This design was run with a modified .lib file in place of the original IHP SG13G2 PDK's. Gate delays, capacitances and power were changed (see the excerpt below), so these are not the results of the original IHP SG13G2. The PDK's .lef, .gds and wire RC files are unchanged.

`src/rtl/pwm_pkg.sv`:
```
// Shared constants, pin-mode encoding and helpers for the PWM output stage.
package pwm_pkg;

  localparam int unsigned PWM_STEPS       = 255;
  localparam int unsigned DEFAULT_CLK_DIV = 13;
  localparam logic [7:0]  DUTY_ALWAYS_ON  = 8'hFF;

  typedef enum logic [1:0] {
    PIN_OFF,
    PIN_STATIC,
    PIN_PWM
  } pin_mode_e;

  function automatic pin_mode_e pin_mode(input logic en_out, input logic en_pwm);
    pin_mode_e mode;
    if (!en_out) begin
      mode = PIN_OFF;
    end else if (!en_pwm) begin
      mode = PIN_STATIC;
    end else begin
      mode = PIN_PWM;
    end
    return mode;
  endfunction

  // 0xFF is special-cased so that full scale never has a low step.
  function automatic logic pwm_compare(input logic [7:0] cnt, input logic [7:0] duty);
    return (duty == DUTY_ALWAYS_ON) || (cnt < duty);
  endfunction

endpackage

```
`src/rtl/pwm_timebase.sv`:
```
// PWM timebase: clk prescaler feeding a 0..PWM_STEPS-1 step counter.
module pwm_timebase
  import pwm_pkg::*;
#(
  parameter int unsigned CLK_DIV   = DEFAULT_CLK_DIV,
  parameter int unsigned PWM_STEPS = pwm_pkg::PWM_STEPS
) (
  input  logic       clk,
  input  logic       rst_n,
  output logic       tick_o,
  output logic [7:0] pwm_cnt_o,
  output logic       wrap_o
);

  localparam int unsigned PRE_W = (CLK_DIV > 1) ? $clog2(CLK_DIV) : 1;
  localparam logic [PRE_W-1:0] PRE_LAST = PRE_W'(CLK_DIV - 1);
  localparam logic [7:0]       CNT_LAST = 8'(PWM_STEPS - 1);

  logic [PRE_W-1:0] prescaler_q, prescaler_d;
  logic [7:0]       cnt_q, cnt_d;
  logic             tick;
  logic             wrap;

  assign tick = (prescaler_q == PRE_LAST);
  assign wrap = tick && (cnt_q == CNT_LAST);

  always_comb begin
    prescaler_d = prescaler_q + PRE_W'(1);
    cnt_d       = cnt_q;
    if (tick) begin
      prescaler_d = '0;
      cnt_d       = wrap ? '0 : cnt_q + 8'd1;
    end
  end

  always_ff @(posedge clk or negedge rst_n) begin
    if (!rst_n) begin
      prescaler_q <= '0;
      cnt_q       <= '0;
    end else begin
      prescaler_q <= prescaler_d;
      cnt_q       <= cnt_d;
    end
  end

  assign tick_o    = tick;
  assign pwm_cnt_o = cnt_q;
  assign wrap_o    = wrap;

endmodule

```
`src/rtl/pwm_output_stage.sv`:
```
// 16-pin output stage: each pin off, static high or shared PWM; registered drive.
// Optional macro PWM_SYNC_UPDATE_EN double-buffers the duty cycle at period wrap.
module pwm_output_stage
  import pwm_pkg::*;
#(
  parameter int unsigned CLK_DIV   = DEFAULT_CLK_DIV,
  parameter int unsigned PWM_STEPS = pwm_pkg::PWM_STEPS
) (
  input  logic        clk,
  input  logic        rst_n,
  input  logic [7:0]  en_reg_out_7_0,
  input  logic [7:0]  en_reg_out_15_8,
  input  logic [7:0]  en_reg_pwm_7_0,
  input  logic [7:0]  en_reg_pwm_15_8,
  input  logic [7:0]  pwm_duty_cycle,
  output logic [15:0] out,
  output logic        period_start
);

  logic [7:0]  pwm_cnt;
  logic        wrap;
  logic        tick_unused;
  logic [7:0]  active_duty;
  logic        pwm_sig;
  logic [15:0] en_out;
  logic [15:0] en_pwm;
  logic [15:0] out_q, out_d;
  logic        period_start_q, period_start_d;

  pwm_timebase #(
    .CLK_DIV   (CLK_DIV),
    .PWM_STEPS (PWM_STEPS)
  ) u_timebase (
    .clk       (clk),
    .rst_n     (rst_n),
    .tick_o    (tick_unused),
    .pwm_cnt_o (pwm_cnt),
    .wrap_o    (wrap)
  );

`ifdef PWM_SYNC_UPDATE_EN
  logic [7:0] active_duty_q, active_duty_d;

  // New duty is taken only as the counter wraps, so every period is whole.
  always_comb begin
    active_duty_d = active_duty_q;
    if (wrap) begin
      active_duty_d = pwm_duty_cycle;
    end
  end

  always_ff @(posedge clk or negedge rst_n) begin
    if (!rst_n) begin
      active_duty_q <= '0;
    end else begin
      active_duty_q <= active_duty_d;
    end
  end

  assign active_duty = active_duty_q;
`else
  assign active_duty = pwm_duty_cycle;
`endif

  assign pwm_sig = pwm_compare(pwm_cnt, active_duty);
  assign en_out  = {en_reg_out_15_8, en_reg_out_7_0};
  assign en_pwm  = {en_reg_pwm_15_8, en_reg_pwm_7_0};

  always_comb begin
    out_d          = '0;
    period_start_d = wrap;
    for (int unsigned i = 0; i < 16; i++) begin
      case (pin_mode(en_out[i], en_pwm[i]))
        PIN_OFF:    out_d[i] = 1'b0;
        PIN_STATIC: out_d[i] = 1'b1;
        PIN_PWM:    out_d[i] = pwm_sig;
        default:    out_d[i] = 1'b0;
      endcase
    end
  end

  always_ff @(posedge clk or negedge rst_n) begin
    if (!rst_n) begin
      out_q          <= '0;
      period_start_q <= 1'b0;
    end else begin
      out_q          <= out_d;
      period_start_q <= period_start_d;
    end
  end

  assign out          = out_q;
  assign period_start = period_start_q;

endmodule

```
`config.mk`:
```
export PLATFORM = ihp-sg13g2
export DESIGN_NAME = pwm_output_stage
export DESIGN_NICKNAME = d
export VERILOG_FILES = /design/src/rtl/pwm_pkg.sv /design/src/rtl/pwm_timebase.sv /design/src/rtl/pwm_output_stage.sv
export SDC_FILE = /design/constraint.sdc
export NUM_CORES = 1
export LEC_CHECK = 0
export BUFFER_PORTS_ARGS = -buffer_cell sg13g2_buf_1
export CELL_PAD_IN_SITES_DETAIL_PLACEMENT = 0
export CELL_PAD_IN_SITES_GLOBAL_PLACEMENT = 1
export CORE_ASPECT_RATIO = 1.5
export CORE_MARGIN = 17
export CORE_UTILIZATION = 42
export CTS_CLUSTER_DIAMETER = 40
export DETAILED_ROUTE_END_ITERATION = 8
export LIB_FILES = /design/modified/sg13g2_stdcell_typ_1p20V_25C.lib
export PLACE_DENSITY = 0.84
export SKIP_CTS_REPAIR_TIMING = 1
export SYNTH_ARGS = -nofsm -noshare
export SYNTH_HDL_FRONTEND = slang
export SYNTH_SLANG_ARGS = --single-unit
```
`constraint.sdc`:
```
create_clock -name clk -period 4 [get_ports clk]
set_input_delay 0.2 -clock clk [delete_from_list [all_inputs] [get_ports clk]]
set_output_delay 0.2 -clock clk [all_outputs]
set_load 0.02 [all_outputs]
```
`ihp-sg13g2_excerpts/config.mk`:
```
# Excerpt of ihp-sg13g2/config.mk
# A value set with ?= is a default, which the design's own settings replace.
export DONT_USE_CELLS += \
sg13g2_lgcp_1 \
sg13g2_sighold \
sg13g2_slgcp_1 \
sg13g2_dfrbp_2
export MIN_ROUTING_LAYER    ?= Metal2
export MAX_ROUTING_LAYER    ?= Metal5
```
`ihp-sg13g2_excerpts/tech.lef`:
```
# Excerpt of ihp-sg13g2/lef/sg13g2_tech.lef
LAYER Metal1
  TYPE ROUTING ;
  DIRECTION HORIZONTAL ;
  PITCH 0.42 ;
  WIDTH 0.16 ;
END Metal1
LAYER Metal2
  TYPE ROUTING ;
  DIRECTION VERTICAL ;
  PITCH 0.48 ;
  WIDTH 0.20 ;
END Metal2
LAYER Metal3
  TYPE ROUTING ;
  DIRECTION HORIZONTAL ;
  PITCH 0.42 ;
  WIDTH 0.20 ;
END Metal3
LAYER Metal4
  TYPE ROUTING ;
  DIRECTION VERTICAL ;
  PITCH 0.48 ;
  WIDTH 0.20 ;
END Metal4
LAYER Metal5
  TYPE ROUTING ;
  DIRECTION HORIZONTAL ;
  PITCH 0.42 ;
  WIDTH 0.20 ;
END Metal5
# Excerpt of ihp-sg13g2/lef/sg13g2_stdcell.lef
SITE CoreSite
  CLASS CORE ;
  SIZE 0.48 BY 3.78 ;
END CoreSite
```
`ihp-sg13g2_excerpts/setRC.tcl`:
```
# Excerpt of ihp-sg13g2/setRC.tcl
# Resistance in kohm and capacitance in pF, per um of wire. Final timing uses extracted values instead.
set_layer_rc -layer Metal2 -resistance 2.53519E-03 -capacitance 1.69121E-04
set_layer_rc -layer Metal3 -resistance 1.54329E-03 -capacitance 1.82832E-04
set_layer_rc -layer Metal4 -resistance 6.31424E-04 -capacitance 1.66454E-04
set_layer_rc -layer Metal5 -resistance 6.84051E-04 -capacitance 8.57431E-05
set_wire_rc -signal -resistance 2.07259E-03 -capacitance 1.73072E-04
set_wire_rc -clock -resistance 2.48603E-03 -capacitance 1.44812E-04
```
`ihp-sg13g2_excerpts/modified/cells.lib`:
```
/* Modified .lib (not the original IHP SG13G2 values) */
/* Excerpt of the modified library that the flow read. Cells: for some kinds of gate, the type with
   the most total area after synthesis of run 1. Some cells of the worst setup path after layout of
   run 1 are included. Some of that path's arcs have their delay table, with only the index points
   near the path's slews and loads. Where several tables fit an arc's edges, the slowest sets its
   delay; tables that set no delay on this path are left out. The other tables are samples, cut to
   their first index points. Other cells, attributes and tables are omitted. */
/* /design/modified/sg13g2_stdcell_typ_1p20V_25C.lib (modified) */
library (sg13g2_stdcell_typ_1p20V_25C) {
  delay_model : table_lookup;
  capacitive_load_unit (1,pf);
  leakage_power_unit : "1pW";
  time_unit : "1ns";
  voltage_unit : "1V";
  nom_voltage : 1.2;
  power_lut_template (POWER_7x7ds1) {
    variable_1 : input_transition_time;
    variable_2 : total_output_net_capacitance;
  }
  lu_table_template (TIMING_DELAY_7x7ds1) {
    variable_1 : input_net_transition;
    variable_2 : total_output_net_capacitance;
  }
  power_lut_template (passive_POWER_7x1ds1) {
    variable_1 : input_transition_time;
  }
  cell (sg13g2_a21oi_1) {
    area : 9.072;
    cell_leakage_power : 172.86;
    pin (Y) {
      direction : "output";
      function : "!((A1*A2)+B1)";
    }
    pin (A1) {
      direction : "input";
      capacitance : 0.00328517;
    }
    pin (A2) {
      direction : "input";
      capacitance : 0.00332394;
    }
    pin (B1) {
      direction : "input";
      capacitance : 0.00313734;
    }
  }
  cell (sg13g2_a221oi_1) {
    area : 14.5152;
    pin (Y) {
      direction : "output";
      function : "!((A1*A2)+(B1*B2)+C1)";
      timing () {
        related_pin : "A1";
        timing_sense : negative_unate;
        timing_type : combinational;
        when : "(A2 * B1 * !B2 * !C1)";
        cell_rise (TIMING_DELAY_7x7ds1) {
          index_1 ("0.0966, 0.174");
          index_2 ("0.0234, 0.039, 0.0648");
          values ( \
            "0.449274, 0.632698, 0.935793", \
            "0.479801, 0.663615, 0.966471" \
          );
        }
      }
    }
    pin (A1) {
      direction : "input";
      capacitance : 0.00323354;
    }
    pin (A2) {
      direction : "input";
      capacitance : 0.00327269;
    }
    pin (B1) {
      direction : "input";
      capacitance : 0.00318774;
    }
    pin (B2) {
      direction : "input";
      capacitance : 0.00329244;
    }
    pin (C1) {
      direction : "input";
      capacitance : 0.00311293;
    }
  }
  cell (sg13g2_and4_1) {
    area : 14.5152;
    cell_leakage_power : 183.81;
    pin (X) {
      direction : "output";
      function : "(A*B*C*D)";
      timing () {
        related_pin : "A";
        timing_sense : positive_unate;
        timing_type : combinational;
        cell_rise (TIMING_DELAY_7x7ds1) {
          index_1 ("0.0186, 0.0966, 0.174");
          index_2 ("0.001, 0.0234");
          values ( \
            "0.161572, 0.279243", \
            "0.204281, 0.322926", \
            "0.239163, 0.359111" \
          );
        }
      }
    }
    pin (A) {
      direction : "input";
      capacitance : 0.00327028;
    }
    pin (B) {
      direction : "input";
      capacitance : 0.00344419;
    }
    pin (C) {
      direction : "input";
      capacitance : 0.00343784;
    }
    pin (D) {
      direction : "input";
      capacitance : 0.00344883;
    }
  }
  cell (sg13g2_buf_1) {
    area : 7.2576;
    pin (X) {
      direction : "output";
      function : "A";
      timing () {
        related_pin : "A";
        timing_sense : positive_unate;
        timing_type : combinational;
        cell_fall (TIMING_DELAY_7x7ds1) {
          index_1 ("0.174, 0.3294, 0.6408");
          index_2 ("0.0234, 0.039");
          values ( \
            "0.27462, 0.333517", \
            "0.32691, 0.385647", \
            "0.398617, 0.457414" \
          );
        }
      }
    }
    pin (A) {
      direction : "input";
      capacitance : 0.0024671;
    }
  }
  cell (sg13g2_buf_16) {
    area : 45.36;
    cell_leakage_power : 2272.04;
    pin (X) {
      direction : "output";
      function : "A";
    }
    pin (A) {
      direction : "input";
      capacitance : 0.0185844;
    }
  }
  cell (sg13g2_dfrbpq_1) {
    area : 48.9888;
    cell_leakage_power : 678.986;
    pin (Q) {
      direction : "output";
      function : "IQ";
      timing () {
        related_pin : "CLK";
        timing_sense : non_unate;
        timing_type : rising_edge;
        cell_rise (TIMING_DELAY_7x7ds1) {
          index_1 ("0.0186, 0.0966");
          index_2 ("0.001, 0.0234");
          values ( \
            "0.153186, 0.217125", \
            "0.190005, 0.254508" \
          );
        }
      }
    }
    pin (CLK) {
      direction : "input";
      capacitance : 0.00318513;
      internal_power () {
        rise_power (passive_POWER_7x1ds1) {
          index_1 ("0.0186, 0.0966");
          values ( \
            "0.00994212, 0.00959445" \
          );
        }
      }
    }
    pin (D) {
      direction : "input";
      capacitance : 0.00163256;
    }
    pin (RESET_B) {
      direction : "input";
      capacitance : 0.00584966;
    }
    ff (IQ,IQN) {
      clear : "RESET_B'";
      clocked_on : "CLK";
      next_state : "D";
    }
  }
  cell (sg13g2_inv_1) {
    area : 5.4432;
    cell_leakage_power : 80.0141;
    pin (Y) {
      direction : "output";
      function : "!(A)";
    }
    pin (A) {
      direction : "input";
      capacitance : 0.00387106;
    }
  }
  cell (sg13g2_inv_2) {
    area : 7.2576;
    pin (Y) {
      direction : "output";
      function : "!(A)";
      timing () {
        related_pin : "A";
        timing_sense : negative_unate;
        timing_type : combinational;
        cell_fall (TIMING_DELAY_7x7ds1) {
          index_1 ("0.0186, 0.0966");
          index_2 ("0.001, 0.0468, 0.078");
          values ( \
            "0.0325293, 0.134734, 0.199573", \
            "0.06433, 0.220428, 0.291475" \
          );
        }
      }
    }
    pin (A) {
      direction : "input";
      capacitance : 0.00766109;
    }
  }
  cell (sg13g2_mux2_1) {
    area : 18.144;
    cell_leakage_power : 551.799;
    pin (X) {
      direction : "output";
      function : "(!S*A0)+(S*A1)";
      timing () {
        related_pin : "A0";
        timing_sense : positive_unate;
        timing_type : combinational;
        cell_rise (TIMING_DELAY_7x7ds1) {
          index_1 ("0.0186, 0.0966, 0.174");
          index_2 ("0.001, 0.0234, 0.039");
          values ( \
            "0.109645, 0.207655, 0.269261", \
            "0.158932, 0.257404, 0.319144", \
            "0.192472, 0.292183, 0.354121" \
          );
        }
      }
    }
    pin (A0) {
      direction : "input";
      capacitance : 0.00339227;
    }
    pin (A1) {
      direction : "input";
      capacitance : 0.00351922;
    }
    pin (S) {
      direction : "input";
      capacitance : 0.00616138;
    }
  }
  cell (sg13g2_nand3_1) {
    area : 9.072;
    cell_leakage_power : 117.699;
    pin (Y) {
      direction : "output";
      function : "!(A*B*C)";
      timing () {
        related_pin : "A";
        timing_sense : negative_unate;
        timing_type : combinational;
        cell_rise (TIMING_DELAY_7x7ds1) {
          index_1 ("0.0186, 0.0966, 0.174");
          index_2 ("0.001, 0.0234, 0.039");
          values ( \
            "0.0309985, 0.108159, 0.160477", \
            "0.059646, 0.160165, 0.214166", \
            "0.0738614, 0.201493, 0.261717" \
          );
        }
      }
    }
    pin (A) {
      direction : "input";
      capacitance : 0.00287977;
    }
    pin (B) {
      direction : "input";
      capacitance : 0.00300949;
    }
    pin (C) {
      direction : "input";
      capacitance : 0.00297917;
    }
  }
  cell (sg13g2_nor2_1) {
    area : 7.2576;
    cell_leakage_power : 106.971;
    pin (Y) {
      direction : "output";
      function : "!(A+B)";
      timing () {
        related_pin : "B";
        timing_sense : negative_unate;
        timing_type : combinational;
        cell_fall (TIMING_DELAY_7x7ds1) {
          index_1 ("0.0966, 0.174, 0.3294");
          index_2 ("0.001, 0.0234");
          values ( \
            "0.0712742, 0.197639", \
            "0.0899969, 0.254359", \
            "0.113634, 0.339172" \
          );
        }
      }
      internal_power () {
        related_pin : "B";
        rise_power (POWER_7x7ds1) {
          index_1 ("0.0186, 0.0966");
          index_2 ("0.001, 0.0234, 0.039");
          values ( \
            "0.00186792, 0.00221729, 0.00221939", \
            "0.00179816, 0.00200548, 0.00203518" \
          );
        }
      }
    }
    pin (A) {
      direction : "input";
      capacitance : 0.00395288;
    }
    pin (B) {
      direction : "input";
      capacitance : 0.00379478;
    }
  }
  cell (sg13g2_o21ai_1) {
    area : 9.072;
    cell_leakage_power : 192.493;
    pin (Y) {
      direction : "output";
      function : "!((A1+A2)*B1)";
      timing () {
        related_pin : "A2";
        timing_sense : negative_unate;
        timing_type : combinational;
        cell_rise (TIMING_DELAY_7x7ds1) {
          index_1 ("0.174, 0.3294");
          index_2 ("0.001, 0.0234");
          values ( \
            "0.145446, 0.384305", \
            "0.185357, 0.470999" \
          );
        }
      }
      internal_power () {
        related_pin : "B1";
        rise_power (POWER_7x7ds1) {
          index_1 ("0.0186, 0.0966");
          index_2 ("0.001, 0.0234, 0.039");
          values ( \
            "0.0012083, 0.00157471, 0.00156927", \
            "0.00109887, 0.00140631, 0.00143412" \
          );
        }
      }
    }
    pin (A1) {
      direction : "input";
      capacitance : 0.00350641;
    }
    pin (A2) {
      direction : "input";
      capacitance : 0.00347422;
    }
    pin (B1) {
      direction : "input";
      capacitance : 0.00333802;
    }
  }
  cell (sg13g2_xnor2_1) {
    area : 14.5152;
    cell_leakage_power : 434.33;
    pin (Y) {
      direction : "output";
      function : "!(A^B)";
      timing () {
        related_pin : "A";
        timing_sense : non_unate;
        timing_type : combinational;
        cell_rise (TIMING_DELAY_7x7ds1) {
          index_1 ("0.0186, 0.0966, 0.174");
          index_2 ("0.001, 0.0234");
          values ( \
            "0.0739787, 0.253524", \
            "0.111435, 0.297273", \
            "0.134704, 0.335059" \
          );
        }
      }
    }
    pin (A) {
      direction : "input";
      capacitance : 0.0059591;
    }
    pin (B) {
      direction : "input";
      capacitance : 0.00539361;
    }
  }
}
```
Results with the modified .lib:
* The excerpt's cells in the synthesized netlist of run 1
Cells by type:
- dfrbpq_1 | count 29, area of all instances 1420.7 µm²
- o21ai_1 | count 21, area of all instances 190.5 µm²
- nor2_1 | count 25, area of all instances 181.4 µm²
- nand3_1 | count 19, area of all instances 172.4 µm²
- a21oi_1 | count 16, area of all instances 145.2 µm²
- inv_1 | count 26, area of all instances 141.5 µm²
- xnor2_1 | count 7, area of all instances 101.6 µm²
- and4_1 | count 4, area of all instances 58.1 µm²
- buf_16 | count 1, area of all instances 45.4 µm²
- mux2_1 | count 2, area of all instances 36.3 µm²
- buf_1 | count 3, area of all instances 21.8 µm²
- a221oi_1 | count 1, area of all instances 14.5 µm²
- inv_2 | count 2, area of all instances 14.5 µm²
- types not in the excerpt (15) | count 32, area of all instances 355.4 µm²
- all cells | count 188, area of all instances 2899.2 µm²

* Cell delays on the worst setup path of the routed design of run 1
With extracted wires. A load is pins plus wire; the timer also models wire resistance, so a delay can differ from the table's value at that load.
Launch: path kind register -> register, launch clock arrival 0.4010 ns
Arc by arc:
- dfrbpq_1 | timing arc CLK -> Q, edges rise -> rise, input wire delay 0.0000 ns, input transition 0.0645 ns, output load 0.0127 pF, cell delay 0.2083 ns
- inv_2 | timing arc A -> Y, edges rise -> fall, input wire delay 0.0001 ns, input transition 0.0591 ns, output load 0.0269 pF, cell delay 0.1224 ns
- a221oi_1 | timing arc A1 -> Y, edges fall -> rise, input wire delay 0.0002 ns, input transition 0.1014 ns, output load 0.0339 pF, cell delay 0.5744 ns
- a22oi_1 | timing arc B1 -> Y, edges rise -> fall, input wire delay 0.0005 ns, input transition 0.6278 ns, output load 0.0272 pF, cell delay 0.4690 ns
- buf_1 | timing arc A -> X, edges fall -> fall, input wire delay 0.0003 ns, input transition 0.3386 ns, output load 0.0318 pF, cell delay 0.3605 ns
- o21ai_1 | timing arc A2 -> Y, edges fall -> rise, input wire delay 0.0005 ns, input transition 0.1797 ns, output load 0.0045 pF, cell delay 0.1842 ns
- nor2_1 | timing arc B -> Y, edges rise -> fall, input wire delay 0.0000 ns, input transition 0.1374 ns, output load 0.0042 pF, cell delay 0.1020 ns
At the end point: arrival 2.4236 ns, data required time 4.2890 ns, setup slack 1.8654 ns

Results with the modified .lib:
==> results of run 1 <==
path summary, 6_finish.rpt:
kind,startpoint,endpoint,slack (ns),depth (start not counted)
worst max-delay path,u_timebase.pwm_cnt_o[7]$_DFFE_PN0P_,out[7]$_DFF_PN0_,1.87,6
worst min-delay path,en_reg_out_7_0[0],out[0]$_DFF_PN0_,0.02,3
worst max register to register,u_timebase.pwm_cnt_o[7]$_DFFE_PN0P_,out[7]$_DFF_PN0_,1.87,6
worst min register to register,u_timebase.prescaler_q[1]$_DFF_PN0_,u_timebase.prescaler_q[1]$_DFF_PN0_,0.33,1
max in group asynchronous,rst_n,out[15]$_DFF_PN0_,2.83,3
min in group asynchronous,rst_n,out[0]$_DFF_PN0_,0.23,1
per-stage QoR:
step / setup WS, ns / hold WS, ns / utilization / instances
CTS: 1.89 / 0.00836 / 0.519 / 261
finish: 1.87 / 0.0213 / 0.519 / 261
global placement: 1.78 / 0.314 / 0.495 / 249
floorplan: 2.44 / 0.290 / - / 188
global route: 1.64 / 0.00443 / 0.519 / 261
detailed placement: 1.69 / 0.317 / 0.495 / 249
report_power, final:
group | switching, mW | total, mW | internal (mW)
combinational | 0.0267 | 0.0417 | 0.0149
clock | 0.0753 | 0.182 | 0.106
sequential | 0.00117 | 0.349 | 0.347
total | 0.103 | 0.572 | 0.469
synthesized netlist by cell type:
cell / instances / area share
nand2b_2: 1 / 0.0050
o21ai_1: 21 / 0.066
a22oi_1: 5 / 0.019
nand3b_1: 1 / 0.0044
xor2_1: 1 / 0.0050
nand3_1: 19 / 0.059
inv_1: 26 / 0.049
nand2_1: 6 / 0.015
nor2b_1: 2 / 0.0063
buf_1: 3 / 0.0075
and3_1: 1 / 0.0044
nand2b_1: 3 / 0.0094
nand4_1: 1 / 0.0038
and4_1: 4 / 0.020
nor2_1: 25 / 0.063
buf_4: 1 / 0.0050
buf_16: 1 / 0.016
inv_2: 2 / 0.0050
buf_8: 1 / 0.0081
mux2_1: 2 / 0.013
a221oi_1: 1 / 0.0050
buf_2: 5 / 0.016
dfrbpq_1: 29 / 0.49
and2_1: 1 / 0.0031
xnor2_1: 7 / 0.035
nor2_2: 1 / 0.0038
nor4_2: 2 / 0.015
a21oi_1: 16 / 0.050
logic make-up (layout without fill, tap and decap cells):
| logic type | Yosys count | in the layout | share of synthesized area |
|---|---|---|---|
| and+or+nand+nor | 67 | 67 | 0.212 |
| xor gates and xnor gates | 8 | 8 | 0.0401 |
| buffers and inverters | 39 | 112 | 0.106 |
| DFF | 29 | 29 | 0.490 |
| muxes | 2 | 2 | 0.0125 |
| AOI/OAI and AO/OA | 43 | 43 | 0.139 |
sequential cells by signal, summed over array words and instances, names as in the netlist:
register / cells
out: 16
u_timebase.pwm_cnt_o: 8
u_timebase.prescaler_q: 4
period_start: 1
per-layer routing:
metal	GRT usage	wire, um	vias to the layer above
Metal3	0.0906	2540	20
Metal5	0	0	-
Metal2	0.169	2990	608
Metal4	0.00186	107	0
Metal1	-	-	794
layout make-up:
class | instances | area [um2]
Fill cell | 397 | 3180
Sequential cell | 29 | 1420
Multi-Input combinational cell | 120 | 1170
Timing Repair Buffer | 72 | 523
Clock buffer | 12 | 158
Inverter | 28 | 156
worst register-to-register path, stage by stage, from the launching register on:
cell and delay (ns):
dfrbpq_1 0.21, inv_2 0.12, a221oi_1 0.57, a22oi_1 0.47, buf_1 0.36, o21ai_1 0.18, nor2_1 0.10
==> flow_summary.rst, run 1 <==
.. list-table::
   :header-rows: 1

   * - Metric
     - Value
   * - Most frequent standard cell in the layout excluding fill and tap cells
     - buf_1
   * - Total number of tap cells
     - 0
   * - Drt initial violations
     - 65
   * - Static leakage
     - roughly 320 nW
   * - Number of different library cells in the post-synthesis netlist
     - 28
   * - Final setup violation count
     - 0
   * - Endpoint arrival time on the critical path
     - ~2.4 ns
   * - Worst path buffer plus inverter count
     - 2
   * - Starting Density
     - 0.439
   * - Max Freq
     - 0.468 GHz
   * - Post-Syn Nets
     - 230
   * - Pin count of the biggest net entering global routing
     - 9
   * - GRT Residual Overflow
     - 0
   * - Clock latency of the later-clocked register in the worst-skew pair
     - 0.41 ns
   * - GP Congestion
     - 0.547
   * - Endpoint kind of the worst setup timing path
     - register
   * - Status
     - finished, final reports clean
   * - Type of the worst setup path
     - register to register
   * - Worst setup skew after layout
     - roughly 0.0089 ns
   * - Count of max-cap constraint violations
     - 0
   * - Floorplan die width
     - 102 um
   * - Data required, critical path
     - 4.29 ns
   * - Hold Violations, Final
     - 0
   * - TritonCTS clock tree
     - done
   * - Slew headroom
     - 0.750
   * - Clock sinks
     - 29
   * - Total Die Area
     - roughly 14,000 um2
   * - Min-Delay Path Class
     - primary input to register
   * - Part of the Yosys area used for sequential elements
     - 0.490
   * - Largest delay contributor family on the critical path
     - compound AO/OA/AOI/OAI gates
   * - Slew at the pin with the worst max-slew slack
     - ~0.63 ns
   * - Layout area overhead
     - 18.3%
   * - Root cell of the clock tree
     - buf_4
   * - VDD IR max
     - 0.639 mV
   * - Wire length of the first global-routing pass
     - 9120 um
   * - Number of register bits inferred by synthesis
     - 29
   * - Floorplan Core Area
     - 6600 um2
   * - Antenna violations before repair
     - 0
   * - Cell area after synthesis
     - 2900 um2
   * - Number of global-route vias before repair
     - ~1,500
   * - Slew Viols, Final
     - 0
   * - Area of placed instances
     - 3270 um2
   * - Clock tree buffer depth
     - 2
   * - H-tree levels
     - 3
   * - Num ports
     - 59
   * - Number of buffers created by CTS
     - 9
   * - Buffers on Ports
     - 58
   * - Final standard cell area without fillers
     - 3430 um2
   * - Overall routed net length
     - 5640 um
   * - Post-Syn Area per Cell
     - 15.4 um2
   * - Antenna Diode Count
     - 0
   * - DRC violations left
     - 0
   * - Critical path cell sequence
     - inv_2 > a221oi_1 > a22oi_1 > buf_1 > o21ai_1 > nor2_1
   * - Total via count in the routed design
     - 1,422
   * - Maximum net fanout on the critical path
     - 7
   * - Power density over the cells
     - 167 nW/um2
   * - DP HPWL
     - 4660 um
   * - Pins over their fanout limit
     - 0
   * - Power after layout
     - 0.572 mW
   * - Number of antenna-violating nets in the routed design
     - 0
   * - Post-layout min period
     - 2.13 ns
   * - Pre-antenna DRT Iters
     - 4
   * - Overall global routing resource usage
     - 0.0620
   * - Vertical die dimension
     - ~140 um
   * - Via-to-Cell Ratio
     - 5.45
   * - Commonest cells after routing, fill and taps aside
     - buf_1 (72), dfrbpq_1 (29), inv_1 (26)
   * - Critical-path cell with the highest stage delay
     - a221oi_1
   * - CP peak stage delay
     - 0.57 ns
   * - Register clock-pin slew on the reported worst setup and hold paths
     - 0.07 ns
   * - Setup TNS
     - 0 ns
   * - Final cycle utilization of the critical path
     - 0.534
   * - Average wire per cell in the routed design
     - 21.6 um
   * - Worst Setup Start Kind
     - register
   * - RSZ-0062 raised after global routing
     - false
   * - Cell Rows
     - 26
   * - Post-Synthesis Cells
     - 188
   * - Fraction of final layout cells sized beyond drive strength 1
     - 0.0690
   * - Syn. warnings
     - 1
   * - Number of nets at the end of the flow
     - 302
(Power assumes the default switching activity.)
==> inputs of run 2 (changes only) <==
--- a/config.mk
+++ b/config.mk
@@ -5,16 +5,17 @@
 export SDC_FILE = /design/constraint.sdc
 export NUM_CORES = 1
 export LEC_CHECK = 0
+export ABC_AREA = 1
 export BUFFER_PORTS_ARGS = -buffer_cell sg13g2_buf_1
 export CELL_PAD_IN_SITES_DETAIL_PLACEMENT = 0
 export CELL_PAD_IN_SITES_GLOBAL_PLACEMENT = 1
 export CORE_ASPECT_RATIO = 1.5
 export CORE_MARGIN = 17
-export CORE_UTILIZATION = 42
+export CORE_UTILIZATION = 33
 export CTS_CLUSTER_DIAMETER = 40
 export DETAILED_ROUTE_END_ITERATION = 8
 export LIB_FILES = /design/modified/sg13g2_stdcell_typ_1p20V_25C.lib
-export PLACE_DENSITY = 0.84
+export PLACE_DENSITY = 0.74
 export SKIP_CTS_REPAIR_TIMING = 1
 export SYNTH_ARGS = -nofsm -noshare
 export SYNTH_HDL_FRONTEND = slang
==> constraint.sdc (replaced) <==
create_clock -name clk -period 1.8 [get_ports clk]
set_input_delay 0.09 -clock clk [delete_from_list [all_inputs] [get_ports clk]]
set_output_delay 0.09 -clock clk [all_outputs]
set_load 0.02 [all_outputs]
Results with the modified .lib:
==> flow_summary.rst, run 2 <==
.. list-table::
   :header-rows: 1

   * - Metric
     - Value
   * - DRC violations left
     - 0 (unchanged)
   * - Pre-antenna DRT Iters
     - 4 (unchanged)
   * - Post-layout min period
     - 1.57 ns (-0.565 ns)
   * - Worst reg-to-reg path cell count
     - 12 (+6)
   * - Total via count in the routed design
     - 1,270 (-11%)
   * - Worst Setup Start Kind
     - register
   * - Drt initial violations
     - 87 (+34%)
   * - Overall routed net length
     - 5490 um (-2.6%)
   * - Number of global-route vias before repair
     - 1,144 (-24%)
   * - Cell accounting for the most synthesized area
     - dfrbpq_1
   * - Via-to-Cell Ratio
     - 4.85 (-11%)
   * - Endpoint kind of the worst setup timing path
     - register
   * - Dominant combinational cell family by area after synthesis
     - simple AND/OR/NAND/NOR gates
   * - Type of the worst setup path
     - register to register
   * - Most frequent standard cell in the layout excluding fill and tap cells
     - buf_1
   * - RSZ-0062 raised after global routing
     - false
   * - Area of placed instances
     - 2870 um2 (-12%)
   * - Floorplan die width
     - 104 um (+1.8%)
   * - Endpoint arrival time on the critical path
     - 1.85 ns (-0.57 ns)
   * - Most used flip-flop cell after synthesis
     - dfrbpq_1
   * - Hold Violations, Final
     - 0 (unchanged)
   * - Flip-flop count of the largest register, all copies and words added
     - 16 (unchanged)
   * - Post-Syn Nets
     - 195 (-15%)
   * - Total Die Area
     - 14,400 um2 (+3.9%)
   * - Overall global routing resource usage
     - 0.0494 (-0.0126)
   * - Endpoint of the worst-slack reg-to-reg timing path
     - out[10]$_DFF_PN0_
   * - Final standard cell area without fillers
     - 3550 um2 (+3.5%)
   * - Vertical die dimension
     - 139 um (+2.0%)
   * - Power density over the cells
     - 366 nW/um2 (+120%)
   * - Antenna violations before repair
     - 0 (unchanged)
   * - Final setup violation count
     - 0 (unchanged)
   * - Clock tree buffer depth
     - 2 (unchanged)
   * - Slew headroom
     - 0.837 (+0.0871)
   * - Share of the synthesized netlist area taken by xor and xnor gates
     - 0.00604 (-0.0340)
   * - VDD IR max
     - 4.78 mV (+650%)
   * - Sw Pwr
     - 0.219 mW (+110%)
   * - Number of different library cells in the post-synthesis netlist
     - 22 (-21%)
   * - Part of the Yosys area used for sequential elements
     - 0.591 (+0.101)
   * - Ranking of synthesized cells by instance count
     - inv_1 (35), dfrbpq_1 (29), a21oi_1 (20), nand2_1 (20)
   * - Min-Delay Path Class
     - primary input to asynchronous set/reset pin
   * - Cell Rows
     - 27 (+3.8%)
   * - DP HPWL
     - 3850 um (-17%)
   * - Switching portion of total power
     - 0.168 (-0.0118)
   * - End point of the critical path
     - out[10]$_DFF_PN0_
   * - Logic pwr share
     - 0.094 (+0.021)
   * - Number of fill cells in the layout
     - 415 (+4.5%)
   * - Total number of tap cells
     - 0 (unchanged)
   * - Floorplan Core Area
     - 7050 um2 (+6.8%)
   * - Root cell of the clock tree
     - buf_4
   * - Antenna Diode Count
     - 0 (unchanged)
   * - Count of max-cap constraint violations
     - 0 (unchanged)
   * - Fraction of final layout cells sized beyond drive strength 1
     - 0.0840 (+0.0150)
   * - Pin count of the biggest net entering global routing
     - 9 (unchanged)
   * - Clock latency of the later-clocked register in the worst-skew pair
     - 0.41 ns (about the same)
   * - Main area contributors after synthesis
     - dfrbpq_1 (59%), inv_1 (7.9%), a21oi_1 (7.5%)
   * - Number of buffers created by CTS
     - 9 (unchanged)
   * - Fraction of power consumed by the clock network
     - 0.309 (-0.009)
   * - Average wire per cell in the routed design
     - 21.0 um (-3.0%)
   * - Data required, critical path
     - 2.08 ns (-2.21 ns)
   * - H-tree levels
     - 3 (unchanged)
   * - Simple-gate share of the synthesized area
     - 0.203 (-0.00914)
   * - Worst setup skew after layout
     - 0.00379 ns (-0.00515 ns)
   * - Internal power component
     - 1.08 mW (+130%)
   * - Synth top area share
     - 0.591 (+0.101)
   * - Starting Density
     - 0.341 (-0.0982)
   * - Compound-gate portion of the synthesized area
     - 0.112 (-0.0278)
   * - Post-Synthesis Cells
     - 153 (-19%)
   * - GP Congestion
     - 0.519 (-5.1%)
   * - Buffers on Ports
     - 58 (unchanged)
   * - Maximum net fanout on the critical path
     - 8 (+1)
   * - Post-Syn Area per Cell
     - 15.7 um2 (+1.9%)
   * - Pins over their fanout limit
     - 0 (unchanged)
   * - Share of synthesized area spent on multiplexers
     - 0 (-0.0125)
   * - Num ports
     - 59 (unchanged)
   * - Register clock-pin slew on the reported worst setup and hold paths
     - 0.07 ns (about the same)
   * - Area taken by multi-input logic gates
     - 771 um2 (-34%)
   * - Layout area overhead
     - 47.7%
   * - Static leakage
     - 367 nW (+15%)
   * - Max Freq
     - 0.637 GHz (+36%)
   * - Slew Viols, Final
     - 0 (unchanged)
   * - Syn. warnings
     - 1 (unchanged)
   * - Slew at the pin with the worst max-slew slack
     - 0.410 ns (-0.218 ns)
   * - Number of antenna-violating nets in the routed design
     - 0 (unchanged)
   * - GRT Residual Overflow
     - 0 (unchanged)
   * - Sequential group share of total power
     - 0.597 (-0.012)
   * - Status
     - finished, final reports clean
   * - Wire length of the first global-routing pass
     - 7320 um (-20%)
   * - Most instantiated library cell after synthesis
     - inv_1
   * - Reg-to-reg setup timing slack
     - 0.23 ns (-1.64 ns)
   * - Startpoint of the worst register-to-register path
     - u_timebase.pwm_cnt_o[1]$_DFFE_PN0P_
   * - Power after layout
     - 1.30 mW (+130%)
   * - Cell area after synthesis
     - 2400 um2 (-17%)
   * - TritonCTS clock tree
     - done
   * - Sequential standard cell area
     - 1420 um2 (unchanged)
   * - Final cycle utilization of the critical path
     - 0.872 (+0.338)
   * - Setup TNS
     - 0 ns (unchanged)
   * - Clock sinks
     - 29 (unchanged)
   * - Start point of the critical path
     - u_timebase.pwm_cnt_o[1]$_DFFE_PN0P_
   * - Commonest cells after routing, fill and taps aside
     - buf_1 (65), inv_1 (35), dlygate4sd3_1 (32)
   * - Number of register bits inferred by synthesis
     - 29 (unchanged)
   * - Number of nets at the end of the flow
     - 303 (+0.33%)
-- run 2: changes by cell type after synthesis, moves of 6 or more --
cell / change
nor2_1: -17
nand2_1: +14
nand3_1: -14
o21ai_1: -13
inv_1: +9
xnor2_1: -6
-- run 2: cells by family after synthesis --
group           count (synthesis)
flops                          29
compound gates                 29
simple gates                   57
xor+xnor                        1
buf+inv                        37
-- run 2: cell type report --
class                      count  area share
clock buffer                  12      0.0445
inverter                      36      0.0557
sequential                    29       0.400
timing repair buffer          98       0.283
multi-input combinational     87       0.217
-- run 2: per-layer routing --
metal	vias up	routed length, um	GRT usage
Metal2	532	3460	0.146
Metal1	716	-	-
Metal4	0	252	0
Metal3	22	1780	0.0618
Metal5	-	0	0
-- run 2: critical path, cell delays in order, from the launching register on --
cell	delay (ns)
dfrbpq_1	0.22
inv_1	0.14
nand2_1	0.07
nand2_1	0.07
inv_1	0.07
nand3_1	0.09
nand2_1	0.06
nand2_1	0.07
nand2_1	0.05
nand2_1	0.08
nand2_2	0.12
buf_2	0.26
a21oi_1	0.13
-- run 2: through the flow --
step / std cells / hold slack [ns] / setup WS (ns) / util
after floorplan: 153 / 0.181 / 0.447 / -
after global placement: 218 / 0.288 / 0.218 / 0.407
after detailed placement: 218 / 0.287 / 0.225 / 0.407
after CTS: 230 / -0.149 / 0.192 / 0.429
after global routing: 262 / 0.130 / 0.00636 / 0.503
final: 262 / 0.143 / 0.230 / 0.503
-- run 2: worst min path at each step --
stage                     cells after the start           endpoint          startpoint
after CTS                                     2  out[11]$_DFF_PN0_  en_reg_pwm_15_8[3]
after detailed placement                      2  out[11]$_DFF_PN0_  en_reg_pwm_15_8[3]
after global routing                          1   out[3]$_DFF_PN0_               rst_n
final                                         1   out[9]$_DFF_PN0_               rst_n
after global placement                        2   out[3]$_DFF_PN0_   en_reg_pwm_7_0[3]
after floorplan                               1   out[0]$_DFF_PN0_   en_reg_pwm_7_0[0]
-- run 2: power groups by stage --
| stage | logic [mW] | registers, mW | clock network [mW] |
|---|---|---|---|
| finish | 0.122 | 0.775 | 0.401 |
| global route | 0.133 | 0.774 | 0.445 |
| CTS | 0.0752 | 0.775 | 0.409 |
| detailed placement | 0.0751 | 0.788 | 0 |
| global placement | 0.0741 | 0.787 | 0 |
| floorplan | 0.0138 | 0.799 | 0 |
==> inputs of run 3 (changes only) <==
--- a/config.mk
+++ b/config.mk
@@ -5,13 +5,12 @@
 export SDC_FILE = /design/constraint.sdc
 export NUM_CORES = 1
 export LEC_CHECK = 0
-export ABC_AREA = 1
 export BUFFER_PORTS_ARGS = -buffer_cell sg13g2_buf_1
 export CELL_PAD_IN_SITES_DETAIL_PLACEMENT = 0
 export CELL_PAD_IN_SITES_GLOBAL_PLACEMENT = 1
 export CORE_ASPECT_RATIO = 1.5
 export CORE_MARGIN = 17
-export CORE_UTILIZATION = 33
+export CORE_UTILIZATION = 35
 export CTS_CLUSTER_DIAMETER = 40
 export DETAILED_ROUTE_END_ITERATION = 8
 export LIB_FILES = /design/modified/sg13g2_stdcell_typ_1p20V_25C.lib
Results with the modified .lib:
==> flow_summary.rst, run 3 (synthesis gave the netlist of run 1 again) <==
.. list-table::
   :header-rows: 1

   * - Metric
     - Value
   * - Slew headroom
     - 0.849 (+0.0128)
   * - Number of global-route vias before repair
     - 1,569 (+37%)
   * - GRT Residual Overflow
     - 0 (unchanged)
   * - Number of buffers created by CTS
     - 9 (unchanged)
   * - Status
     - finished, final reports clean
   * - DRC violations left
     - 0 (unchanged)
   * - Endpoint kind of the worst setup timing path
     - register
   * - Antenna Diode Count
     - 0 (unchanged)
   * - Endpoint of the worst-slack reg-to-reg timing path
     - out[1]$_DFF_PN0_
   * - Final core utilization
     - 0.486 (-0.0177)
   * - Total number of tap cells
     - 0 (unchanged)
   * - Start point of the critical path
     - u_timebase.pwm_cnt_o[7]$_DFFE_PN0P_
   * - Maximum net fanout on the critical path
     - 8 (unchanged)
   * - Number of stages on the worst hold path
     - 4
   * - Endpoint arrival time on the critical path
     - 1.97 ns (+0.12 ns)
   * - Reg-to-reg setup timing slack
     - 0.12 ns (-0.11 ns)
   * - Worst Setup Start Kind
     - register
   * - Final cycle utilization of the critical path
     - 0.933 (+0.0607)
   * - Setup TNS
     - 0 ns (unchanged)
   * - Post-layout min period
     - 1.68 ns (+0.109 ns)
   * - Total via count in the routed design
     - 1,503 (+18%)
   * - Min-Delay Path Class
     - primary input to register
   * - Pin count of the biggest net entering global routing
     - 9 (unchanged)
   * - Worst setup skew after layout
     - 0.0107 ns (+0.00693 ns)
   * - Overall routed net length
     - 6410 um (+17%)
   * - Total Die Area
     - 15,800 um2 (+9.7%)
   * - Cell Rows
     - 28 (+3.7%)
   * - Root cell of the clock tree
     - buf_4
   * - VDD IR max
     - 2.04 mV (-57%)
   * - Average wire per cell in the routed design
     - 22.4 um (+6.8%)
   * - Area of placed instances
     - 3360 um2 (+17%)
   * - Buffers on Ports
     - 58 (unchanged)
   * - RSZ-0062 raised after global routing
     - false
   * - Slew at the pin with the worst max-slew slack
     - 0.378 ns (-0.0321 ns)
   * - Startpoint of the worst register-to-register path
     - u_timebase.pwm_cnt_o[7]$_DFFE_PN0P_
   * - Hold Violations, Final
     - 0 (unchanged)
   * - Floorplan die width
     - 108 um (+4.5%)
   * - Clock latency of the later-clocked register in the worst-skew pair
     - 0.42 ns (about the same)
   * - Worst Setup Slack post-DPL
     - -0.000540 ns (-0.225 ns)
   * - HP Start
     - en_reg_pwm_7_0[6]
   * - Starting Density
     - 0.371 (+0.0298)
   * - Max Freq
     - 0.596 GHz (-6.5%)
   * - Antenna violations before repair
     - 0 (unchanged)
   * - Worst reg-to-reg path cell count
     - 7 (-5)
   * - Overall global routing resource usage
     - 0.0581 (+0.00875)
   * - Number of antenna-violating nets in the routed design
     - 0 (unchanged)
   * - Via-to-Cell Ratio
     - 5.26 (+8.4%)
   * - Num ports
     - 59 (unchanged)
   * - Pre-antenna DRT Iters
     - 4 (unchanged)
   * - Cell count after placement
     - 255 (+17%)
   * - Count of max-cap constraint violations
     - 0 (unchanged)
   * - End point of the critical path
     - out[1]$_DFF_PN0_
   * - H-tree levels
     - 3 (unchanged)
   * - Register clock-pin slew on the reported worst setup and hold paths
     - 0.07 ns (about the same)
   * - Flip-flop count of the largest register, all copies and words added
     - 16 (unchanged)
   * - Final setup violation count
     - 0 (unchanged)
   * - Post-layout worst setup margin
     - 0.121 ns (-0.109 ns)
   * - DP HPWL
     - 5080 um (+32%)
   * - Most frequent standard cell in the layout excluding fill and tap cells
     - buf_1
   * - Data required, critical path
     - 2.09 ns (about the same)
   * - Filler-free cell count of the finished design
     - 286 (+9.2%)
   * - GP Congestion
     - 0.550 (+5.9%)
   * - Fraction of final layout cells sized beyond drive strength 1
     - 0.0979 (+0.0139)
   * - Slew Viols, Final
     - 0 (unchanged)
   * - Floorplan Core Area
     - 7820 um2 (+11%)
   * - Pins over their fanout limit
     - 0 (unchanged)
   * - Clock sinks
     - 29 (unchanged)
   * - Layout area overhead
     - 31.0%
   * - Clock tree buffer depth
     - 2 (unchanged)
   * - Power density over the cells
     - 344 nW/um2 (-5.9%)
   * - Number of nets at the end of the flow
     - 327 (+7.9%)
   * - Vertical die dimension
     - 145 um (+5.0%)
   * - Wire length of the first global-routing pass
     - 9780 um (+34%)
   * - Static leakage
     - 411 nW (+12%)
   * - Drt initial violations
     - 44 (-49%)
   * - Final standard cell area without fillers
     - 3800 um2 (+7.0%)
   * - Commonest cells after routing, fill and taps aside
     - buf_1 (72), dfrbpq_1 (29), inv_1 (26)
   * - TritonCTS clock tree
     - done
   * - Type of the worst setup path
     - register to register
## run 3: cell types whose count changed in the layout (fill, tap and decap cells not counted), moves of 6 or more
cell           before  now
dlygate4sd3_1      32   16
nand2_1            20    6
o21ai_1             8   21
buf_1              65   72
nor2_1              8   25
inv_1              35   26
nand3_1             5   19
xnor2_1             1    7
## run 3: critical path, stage by stage (launching register included)
cell and delay (ns):
dfrbpq_1 0.21, inv_2 0.12, a221oi_1 0.29, buf_1 0.28, buf_2 0.26, nand3_1 0.15
a21oi_1 0.15, nor2_1 0.11
## run 3: stage by stage
step	hold slack, ns	total power [mW]
after floorplan	0.185	0.826
after global placement	0.312	0.886
after detailed placement	0.335	0.887
after CTS	-0.111	1.29
after global routing	0.0267	1.36
final	0.0377	1.31
## run 3: worst min path at each step
stage / to
2_1_floorplan: out[0]$_DFF_PN0_
6_report: out[6]$_DFF_PN0_
3_3_place_gp: u_timebase.prescaler_q[1]$_DFF_PN0_
4_1_cts: out[12]$_DFF_PN0_
5_1_grt: out[15]$_DFF_PN0_
3_5_place_dp: out[6]$_DFF_PN0_
## run 3: layout make-up
type	count	area (um2)
Sequential cell	29	1420
Fill cell	480	4020
Clock buffer	12	158
Inverter	28	156
Timing Repair Buffer	97	891
Multi-Input combinational cell	120	1170
## run 3: per-layer routing
metal / share of wire / wire length [um] / up-vias / global-route usage
Metal1: - / - / 841 / -
Metal2: 0.55 / 3520 / 648 / 0.146
Metal3: 0.44 / 2830 / 14 / 0.0929
Metal4: 0.0098 / 63 / 0 / 0.000911
Metal5: 0 / 0 / - / 0
## run 3: power breakdown
group	internal (mW)	total (mW)	switching [mW]
Clock	0.236	0.411	0.174
Sequential	0.772	0.775	0.00299
Combinational	0.0579	0.121	0.0633
Total	1.07	1.31	0.240
